===== config.mk =====
export PLATFORM = ihp-sg13g2
export DESIGN_NAME = hex_scan_display_flat
export DESIGN_NICKNAME = d
export VERILOG_FILES = /design/src/rtl/hex_scan_display_pkg.sv /design/src/rtl/hex_scan_display_if.sv /design/src/rtl/hex_glyph_rom.sv /design/src/rtl/hex_scan_display.sv /design/src/flat_wrapper.sv
export SDC_FILE = /design/constraint.sdc
export NUM_CORES = 1
export LEC_CHECK = 0
export BUFFER_PORTS_ARGS = -buffer_cell sg13g2_buf_2
export CAP_MARGIN = 0
export CORE_ASPECT_RATIO = 0.7
export CORE_UTILIZATION = 45
export CTS_CLUSTER_SIZE = 5
export DETAILED_ROUTE_END_ITERATION = 16
export PLACE_DENSITY = 0.68
export SLEW_MARGIN = 20
export SYNTH_ARGS = -nofsm -noshare
export SYNTH_HDL_FRONTEND = slang
export SYNTH_SLANG_ARGS = --single-unit

===== constraint.sdc =====
create_clock -name clk -period 3.1 [get_ports clk]
set_clock_uncertainty 0.05 [all_clocks]
set_input_delay 0.155 -clock clk [delete_from_list [all_inputs] [get_ports clk]]
set_output_delay 0.155 -clock clk [all_outputs]
set_load 0.05 [all_outputs]

===== src/rtl/hex_scan_display_pkg.sv =====
// hex_scan_display_pkg
// Shared constants for the multiplexed seven-segment driver:
//   - segment bit indices within the {g,f,e,d,c,b,a} bus
//   - the 16-entry hex glyph table (active-high, abcdefg)
//   - a helper that applies output polarity to a segment pattern
package hex_scan_display_pkg;

    typedef logic [6:0] glyph_t;

    localparam int SEG_A = 0;
    localparam int SEG_B = 1;
    localparam int SEG_C = 2;
    localparam int SEG_D = 3;
    localparam int SEG_E = 4;
    localparam int SEG_F = 5;
    localparam int SEG_G = 6;

    // Element [n] is the glyph for nibble n (leftmost literal is entry 15).
    localparam logic [15:0][6:0] GLYPHS = {
        7'h71, 7'h79, 7'h5E, 7'h39,   // F E d C
        7'h7C, 7'h77, 7'h6F, 7'h7F,   // b A 9 8
        7'h07, 7'h7D, 7'h6D, 7'h66,   // 7 6 5 4
        7'h4F, 7'h5B, 7'h06, 7'h3F    // 3 2 1 0
    };

    localparam glyph_t SEG_ALL_OFF = 7'h00;

    function automatic glyph_t seg_pol(input glyph_t v, input bit active_low);
        return active_low ? ~v : v;
    endfunction

endpackage


===== src/rtl/hex_scan_display_if.sv =====
// hex_scan_display_if
// Bundles the datapath-side controls and the display-pin outputs.
//   master: value, load, blank_lz, dp_mask (and bright) out; seg, dp, an, busy_wrap in
//   slave : the display driver side (directions reversed)
// Optional: HEX_SCAN_BRIGHTNESS_EN adds the 4-bit bright level.
interface hex_scan_display_if #(
    parameter int NUM_DIGITS = 4
);
    logic [4*NUM_DIGITS-1:0] value;
    logic                    load;
    logic                    blank_lz;
    logic [NUM_DIGITS-1:0]   dp_mask;
`ifdef HEX_SCAN_BRIGHTNESS_EN
    logic [3:0]              bright;
`endif
    logic [6:0]              seg;
    logic                    dp;
    logic [NUM_DIGITS-1:0]   an;
    logic                    busy_wrap;

`ifdef HEX_SCAN_BRIGHTNESS_EN
    modport master (output value, load, blank_lz, dp_mask, bright,
                    input  seg, dp, an, busy_wrap);
    modport slave  (input  value, load, blank_lz, dp_mask, bright,
                    output seg, dp, an, busy_wrap);
`else
    modport master (output value, load, blank_lz, dp_mask,
                    input  seg, dp, an, busy_wrap);
    modport slave  (input  value, load, blank_lz, dp_mask,
                    output seg, dp, an, busy_wrap);
`endif

endinterface


===== src/rtl/hex_glyph_rom.sv =====
// hex_glyph_rom
// Combinational nibble to seven-segment glyph lookup (active-high).
//   nibble : 4-bit hex digit
//   glyph  : {g,f,e,d,c,b,a}
module hex_glyph_rom
    import hex_scan_display_pkg::*;
(
    input  logic [3:0] nibble,
    output glyph_t     glyph
);

    assign glyph = GLYPHS[nibble];

endmodule


===== src/rtl/hex_scan_display.sv =====
// hex_scan_display
// Time-multiplexed driver for NUM_DIGITS common-anode seven-segment digits.
// A shadow register captures the packed value on load; digits are scanned
// round-robin, SCAN_DIV clocks per digit, with optional leading-zero blanking.
// All outputs come straight from flops.
//   clk, rst_n : clock, asynchronous active-low reset
//   bus        : hex_scan_display_if.slave
//                value/load/blank_lz/dp_mask in, seg/dp/an/busy_wrap out
// Optional macro HEX_SCAN_BRIGHTNESS_EN: adds bus.bright; an is only asserted
// while the top 4 prescaler bits are below bright (needs SCAN_DIV >= 16).
module hex_scan_display
    import hex_scan_display_pkg::*;
#(
    parameter int NUM_DIGITS = 4,
    parameter int SCAN_DIV   = 1024,
    parameter int ACTIVE_LOW = 1
) (
    input logic              clk,
    input logic              rst_n,
    hex_scan_display_if.slave bus
);

    localparam int PW = $clog2(SCAN_DIV);
    localparam int IW = (NUM_DIGITS > 1) ? $clog2(NUM_DIGITS) : 1;
    localparam logic [PW-1:0] PRE_TC   = PW'(SCAN_DIV - 1);
    localparam logic [IW-1:0] IDX_LAST = IW'(NUM_DIGITS - 1);
    localparam bit INV = (ACTIVE_LOW != 0);

    logic [4*NUM_DIGITS-1:0] shadow;
    logic [PW-1:0]           prescaler;
    logic [IW-1:0]           idx;
    logic                    slot_end;

    logic [NUM_DIGITS-1:0]   blanked;
    logic [NUM_DIGITS-1:0]   an_onehot;
    logic [3:0]              cur_nib;
    logic                    cur_dp;
    logic                    cur_blank;
    logic                    an_gate;
    glyph_t                  glyph;

    glyph_t                  seg_q;
    logic                    dp_q;
    logic [NUM_DIGITS-1:0]   an_q;
    logic                    busy_wrap_q;

    assign slot_end = (prescaler == PRE_TC);

    // Walk from the most significant digit down; a digit is a leading zero
    // while every nibble above and including it is zero. Digit 0 always shows.
    always_comb begin
        logic run;
        run     = 1'b1;
        blanked = '0;
        for (int i = NUM_DIGITS - 1; i >= 0; i--) begin
            run = run & (shadow[4*i +: 4] == 4'h0);
            blanked[i] = bus.blank_lz & run & (i != 0);
        end
    end

    always_comb begin
        cur_nib   = 4'h0;
        cur_dp    = 1'b0;
        cur_blank = 1'b0;
        an_onehot = '0;
        for (int i = 0; i < NUM_DIGITS; i++) begin
            if (idx == IW'(i)) begin
                cur_nib      = shadow[4*i +: 4];
                cur_dp       = bus.dp_mask[i];
                cur_blank    = blanked[i];
                an_onehot[i] = 1'b1;
            end
        end
    end

`ifdef HEX_SCAN_BRIGHTNESS_EN
    assign an_gate = (prescaler[PW-1 -: 4] < bus.bright);
`else
    assign an_gate = 1'b1;
`endif

    hex_glyph_rom u_rom (
        .nibble (cur_nib),
        .glyph  (glyph)
    );

    always_ff @(posedge clk or negedge rst_n) begin
        if (!rst_n) begin
            shadow      <= '0;
            prescaler   <= '0;
            idx         <= '0;
            busy_wrap_q <= 1'b0;
            seg_q       <= {7{INV}};
            dp_q        <= INV;
            an_q        <= {NUM_DIGITS{INV}};
        end else begin
            if (bus.load) begin
                shadow <= bus.value;
            end
            if (slot_end) begin
                prescaler <= '0;
                idx       <= (idx == IDX_LAST) ? '0 : idx + 1'b1;
            end else begin
                prescaler <= prescaler + 1'b1;
            end
            // Set on the same edge that returns idx to 0, so the pulse
            // occupies the first cycle with idx back at digit 0.
            busy_wrap_q <= slot_end && (idx == IDX_LAST);
            an_q        <= (an_gate ? an_onehot : '0) ^ {NUM_DIGITS{INV}};
            seg_q       <= seg_pol(cur_blank ? SEG_ALL_OFF : glyph, INV);
            dp_q        <= cur_dp ^ INV;
        end
    end

    assign bus.seg       = seg_q;
    assign bus.dp        = dp_q;
    assign bus.an        = an_q;
    assign bus.busy_wrap = busy_wrap_q;

endmodule


===== src/flat_wrapper.sv =====
// flat-port wrapper written by rule: the top's interface ports become plain ports
module hex_scan_display_flat import hex_scan_display_pkg::*;
#(
    parameter int NUM_DIGITS = 4,
    parameter int SCAN_DIV   = 1024,
    parameter int ACTIVE_LOW = 1
)
  (clk, rst_n, bus_value, bus_load, bus_blank_lz, bus_dp_mask, bus_seg, bus_dp, bus_an, bus_busy_wrap);
  hex_scan_display_if #(.NUM_DIGITS(NUM_DIGITS)) bus_i ();
  input logic clk;
  input logic rst_n;
  input wire logic [$bits(bus_i.value)-1:0] bus_value;
  input wire logic [$bits(bus_i.load)-1:0] bus_load;
  input wire logic [$bits(bus_i.blank_lz)-1:0] bus_blank_lz;
  input wire logic [$bits(bus_i.dp_mask)-1:0] bus_dp_mask;
  output wire logic [$bits(bus_i.seg)-1:0] bus_seg;
  output wire logic [$bits(bus_i.dp)-1:0] bus_dp;
  output wire logic [$bits(bus_i.an)-1:0] bus_an;
  output wire logic [$bits(bus_i.busy_wrap)-1:0] bus_busy_wrap;
  assign bus_i.value = bus_value;
  assign bus_i.load = bus_load;
  assign bus_i.blank_lz = bus_blank_lz;
  assign bus_i.dp_mask = bus_dp_mask;
  assign bus_seg = bus_i.seg;
  assign bus_dp = bus_i.dp;
  assign bus_an = bus_i.an;
  assign bus_busy_wrap = bus_i.busy_wrap;
  hex_scan_display #(.NUM_DIGITS(NUM_DIGITS), .SCAN_DIV(SCAN_DIV), .ACTIVE_LOW(ACTIVE_LOW)) u_core (.clk(clk), .rst_n(rst_n), .bus(bus_i));
endmodule

==> impl_metrics.toml, run 1 <==
[run_status]
status = "finished clean"

[clocking]
postCtsSetupBuffers = 0
ctsLongestPathBuffers = 2
clock_latency_ns = 0.23
path_clk_slew_ns = 0.04
cts_tree = "built"
numCtsBuffers = 9
postCtsHoldBufs = 0
cts_sinks = 41
cts_resized = 0
htreeDepth = 3
cts-root-buf = "buf_4"

[critical_path]
setup.worst_path.class = "reg2reg"
r2r_slack_ns = 1.60
worstSetupEndpointType = "register"
r2r_start = "u_core.idx[0]"
r2r_cells = 6
cp.arrival_ns = 1.53
startpoint_type = "register"
required_ns = 3.13
path_max_fanout = 8
r2r_end = "u_core.bus.seg[3]"

[min_path]
hold_path_end = "u_core.shadow[14]"
hp-start = "bus_value[14]"
min_path_type = "in2reg"
hold_path_depth = 2

[flow_run]
maxCapViolCount = 0

[timing]
tightest_slew_ns = 0.246
drv_fanout = 0
setup_viol = 0
slew_headroom_pct = 90.2
setup_tns_ns = 0
period_share_pct = 48.3
final-hold-violation-count = 0
drv_slew = 0
rsz0062_at_grt = "false"
fmax_mhz = 668
period_minus_slack_ns = 1.50

[yosys]
synthCells = 153
synth_cell_types = 27
syn-cell-area_sq_um = 3470
synth_warnings = 1
synth_area_leaders = "dfrbpq_1 58%, mux2_1 8.4%, mux4_1 5.5%"
synth_top_area_cell = "dfrbpq_1"
syn_area_per_cell_sq_um = 22.7
syn-num-nets = 177
synth-seq-cells = 41
synthDominantCellAreaShare_pct = 57.9
synth-seq-area-share_pct = 57.9

[finish]
fillCellCount = 412
syn2layout_area_growth_pct = 12.1
fin_nets = 229
layout-drive-gt1-share_pct = 21.9
antennaDiodeCount = 0
fin_area_sq_um = 3890

[route]
top_layer = "Metal4"
ant_nets = 0
avgViaCountPerCell = 5.86
route.detailed.drc = 0
wire_per_inst_um = 25.8
routed_wl_mm = 5.41
wl_metal3_mm = 2.58
wl_metal2_mm = 2.78
first_pass_iters = 4
drt_iter0_markers = 46
route.metal4.wl_um = 47
vias = 1231

[placement]
io_buffers = 36
place.gp.congestion = 0.525
place_hpwl_mm = 4.21
place_area_sq_um = 3720

[global_routing]
grt_pass1_vias = 1335
track_usage_pct = 5.17
grt_pass1_wl_mm = 8.41
grt_max_degree = 9
grt-ovfl-total = 0
antenna_found_initial = 0

[power_and_ir_drop]
ir_drop_mv = 2.16
power_density_nw_per_um2 = 282
leakage_nw = 250

[floorplan]
pin_count = 37
dieArea_sq_um = 15200
coreArea_sq_um = 7520
initial_core_util_pct = 46.1
num_tap_cells = 0
std_cell_rows = 19
fp.dieW_um = 140
die_height_um = 108
-- worst max-delay path by stage --
stage | startpoint | end | depth (start not counted)
final | u_core.idx[0] | u_core.bus.seg[3] | 6
after global routing | u_core.idx[0] | u_core.bus.seg[3] | 6
after CTS | u_core.idx[0] | u_core.bus.seg[3] | 6
after detailed placement | u_core.idx[0] | u_core.bus.seg[6] | 6
after global placement | u_core.idx[0] | u_core.bus.seg[5] | 5
after floorplan | u_core.idx[1] | u_core.bus.seg[0] | 6
-- cells by family after synthesis --
logic type                synth area share (%)
and+or+nand+nor                           10.9
muxes                                     13.9
DFF                                       57.9
AOI/OAI and AO/OA                         4.24
xor gates and xnor gates                  5.44
buffers and inverters                     7.64
-- cells in the mapped netlist --
cell type	instances
nor2b_1	4
a22oi_1	1
and2_1	3
nand2_1	7
or2_1	1
xnor2_1	7
buf_1	2
buf_16	1
buf_4	1
o21ai_1	5
nand2b_1	2
mux4_1	5
inv_1	16
nor4_2	1
buf_2	1
nand3b_1	2
and3_1	2
buf_8	4
a21oi_1	2
nor4_1	5
mux2_1	16
xor2_1	6
a221oi_1	5
nand4_1	1
nor2_1	6
dfrbpq_1	41
nand3_1	6
-- critical path, cell delays in order (launching register included) --
cell      delay [ns]
dfrbpq_1        0.25
buf_1           0.24
mux4_1          0.31
buf_1           0.20
nand2b_1        0.11
a21oi_1         0.07
nor4_1          0.12
-- power by group --
part | internal, mW | switching [mW]
logic | 0.0486 | 0.0644
registers | 0.737 | 0.0127
clock network | 0.113 | 0.119
-- registers in the layout (all words and copies together), names as in the netlist --
register	cells
u_core.shadow	16
u_core.prescaler	10
u_core.bus.seg	7
u_core.bus.an	4
u_core.idx	2
u_core.bus.busy_wrap	1
u_core.bus.dp	1
-- layout make-up --
type / instances / area, sq um / share of cell area, %
multi-input cells: 87 / 1190 / 30.7
repair buffers: 50 / 428 / 11.0
flip-flops and latches: 41 / 2010 / 51.7
inverters: 16 / 87.1 / 2.24
clock buffers: 9 / 131 / 3.36
clock inverters: 7 / 38.1 / 0.980
-- per-stage QoR --
stage | hold WS, ns | util [%] | std cells | power, mW | worst slack, ns
after global routing | 0.0303 | 51.7 | 210 | 1.14 | 1.48
after floorplan | 0.202 | - | 153 | 0.835 | 2.00
after global placement | 0.218 | 49.5 | 194 | 0.867 | 1.70
final | 0.0595 | 51.7 | 210 | 1.10 | 1.60
after CTS | 0.0506 | 51.7 | 210 | 1.10 | 1.60
after detailed placement | 0.219 | 49.5 | 194 | 0.872 | 1.62
-- metal layers --
metal / global-route usage (%) / up-vias
Metal2: 12.6 / 548
Metal5: 0 / -
Metal4: 0 / 0
Metal1: - / 673
Metal3: 8.52 / 10
-- placed cells by master, fill, tap and decap left out --
cell and count:
nor4_1 5, xor2_1 6, and3_1 2, or2_1 1, nor4_2 1, a22oi_1 1, xnor2_1 7, nor2b_1 4
a21oi_1 2, nand2_1 7, o21ai_1 5, nand3b_1 2, dfrbpq_1 41, mux2_1 16, nand4_1 1, buf_4 9
buf_1 14, a221oi_1 5, buf_2 36, nand3_1 6, inv_1 23, nor2_1 6, and2_1 3, mux4_1 5
nand2b_1 2
Note: power is estimated with default switching activity, not from simulation.
==> run 2, diff against run 1 <==
==> constraint.sdc (replaced) <==
create_clock -name clk -period 1.47 [get_ports clk]
set_clock_uncertainty 0.05 [all_clocks]
set_input_delay 0.0735 -clock clk [delete_from_list [all_inputs] [get_ports clk]]
set_output_delay 0.0735 -clock clk [all_outputs]
set_load 0.05 [all_outputs]
==> run 2 against run 1 <==
Compared with the run above:
- register-to-register slack got worse by 1.4 ns
- cell count rose by 9.0%
- via count rose by 5.6%
- total power rose by 110%
- sequential share of layout area fell by 3.6 points
- sequential power rose by 110%
- wire length rose by 2.4%
- non-clock buffer count rose by 19
- clock power rose by 110%
- critical path type unchanged
- critical endpoint unchanged
==> impl_metrics.toml, run 2 (synthesis gave the netlist of run 1 again) <==
[run_status]
status = "finished clean"

[power_and_ir_drop]
power_frac_comb_pct = 11.5
switching_power_uw = 417
p_int_mw = 1.92
power_density_nw_per_um2 = 560
clockPowerShare_pct = 21.0
ir_drop_mv = 4.01
p_sw_share_pct = 17.8
seqPwrFrac_pct = 67.6
leakage_nw = 238

[floorplan]
num_tap_cells = 0
die_height_um = 108
initial_core_util_pct = 46.1
coreArea_sq_um = 7520
std_cell_rows = 19
fp.dieW_um = 140
pin_count = 37
dieArea_sq_um = 15200

[timing]
drv_slew = 0
period_share_pct = 86.7
drv_fanout = 0
setup_viol = 0
final-hold-violation-count = 0
tightest_slew_ns = 0.246
setup_tns_ns = 0
period_minus_slack_ns = 1.27
slew_headroom_pct = 90.2
rsz0062_at_grt = "false"
fmax_mhz = 785

[critical_path]
r2r_start = "u_core.idx[0]"
worstSetupEndpointType = "register"
cp.arrival_ns = 1.32
path_max_fanout = 7
r2r_cells = 4
required_ns = 1.52
r2r_end = "u_core.bus.seg[3]"
setup.worst_path.class = "reg2reg"
r2r_slack_ns = 0.20
startpoint_type = "register"

[global_routing]
grt-ovfl-total = 0
grt_max_degree = 9
grt_pass1_wl_mm = 9.05
track_usage_pct = 5.38
antenna_found_initial = 0
grt_pass1_vias = 1418

[finish]
fillCellCount = 383
final_common_cell = "dfrbpq_1"
layout-drive-gt1-share_pct = 20.5
largest_register = "u_core.shadow"
syn2layout_area_growth_pct = 20.6
fin_nets = 248
final_cells = 229
antennaDiodeCount = 0
mostFrequentLayoutCells = "41 x dfrbpq_1, 37 x buf_2, 23 x inv_1"
largest_register_ffs = 16

[clocking]
clock_latency_ns = 0.23
postCtsSetupBuffers = 0
cts_sinks = 41
ctsLongestPathBuffers = 2
path_clk_slew_ns = 0.04
cts-root-buf = "buf_4"
htreeDepth = 3
numCtsBuffers = 9
cts_tree = "built"

[route]
vias = 1300
wire_per_inst_um = 24.2
route.detailed.drc = 0
first_pass_iters = 4
drt_iter0_markers = 40
ant_nets = 0
routed_wl_mm = 5.54
avgViaCountPerCell = 5.68

[min_path]
hold_path_end = "u_core.shadow[6]"
hold_path_depth = 2
min_path_type = "in2reg"
hp-start = "bus_load"

[flow_run]
maxCapViolCount = 0

[placement]
io_buffers = 36
place.gp.congestion = 0.525
place_hpwl_mm = 4.18
dp_cells = 196
run 2: cell types whose count changed in the layout (fill, tap and decap cells not counted), sizes merged:
cell and change:
dlygate4sd3 +17, buf +2
run 2: final cells by class:
| type | count | area [sq um] | share of cell area, % |
|---|---|---|---|
| Clock buffer | 9 | 131 | 3.13 |
| Sequential cell | 41 | 2010 | 48.0 |
| Clock inverter | 7 | 38.1 | 0.911 |
| Multi-Input combinational cell | 87 | 1190 | 28.6 |
| Timing Repair Buffer | 69 | 722 | 17.3 |
| Inverter | 16 | 87.1 | 2.08 |
run 2: what timing repair did:
item / CTS / global route
hold buffers: 16 / 1
hold endpoints to repair: 16 / 5
gates resized for setup: 0 / 0
run 2: critical path, cell delays in order, from the launching register on:
cell	delay, ns
dfrbpq_1	0.31
mux4_1	0.37
buf_1	0.15
nor4_1	0.18
nor4_1	0.08
run 2: power groups by stage:
| stage | combinational, mW | sequential, mW | clock [mW] |
|---|---|---|---|
| after global routing | 0.291 | 1.59 | 0.551 |
| after floorplan | 0.173 | 1.59 | 0 |
| after global placement | 0.234 | 1.60 | 0 |
| final | 0.269 | 1.58 | 0.490 |
| after CTS | 0.268 | 1.58 | 0.508 |
| after detailed placement | 0.242 | 1.60 | 0 |
run 2: layer usage:
metal	routed length (um)	part of all wire, %	GRT usage, %	up-vias
Metal1	-	-	-	708
Metal2	3020	55	13.6	562
Metal3	2430	44	8.45	28
Metal4	73	1.3	0	2
Metal5	6	0.11	0	-
run 2: worst max-delay path by stage:
stage                   from                 to  cells after the start
6_report       u_core.idx[0]  u_core.bus.seg[3]                      4
2_1_floorplan  u_core.idx[1]  u_core.bus.seg[0]                      6
3_3_place_gp   u_core.idx[0]  u_core.bus.seg[3]                      4
5_1_grt        u_core.idx[1]  u_core.bus.seg[2]                      5
3_5_place_dp   u_core.idx[0]  u_core.bus.seg[1]                      4
4_1_cts        u_core.idx[1]  u_core.bus.seg[2]                      5
run 2: metrics by stage:
stage	total power, mW	area (sq um)	setup WS, ns	hold WS (ns)	utilization (%)
6_report	2.34	4180	0.196	0.0375	55.6
5_1_grt	2.43	4180	0.106	0.0207	55.6
4_1_cts	2.36	4160	0.200	0.00691	55.4
3_5_place_dp	1.84	3730	0.221	0.213	49.7
3_3_place_gp	1.83	3730	0.277	0.212	49.7
2_1_floorplan	1.76	3470	0.372	0.121	-
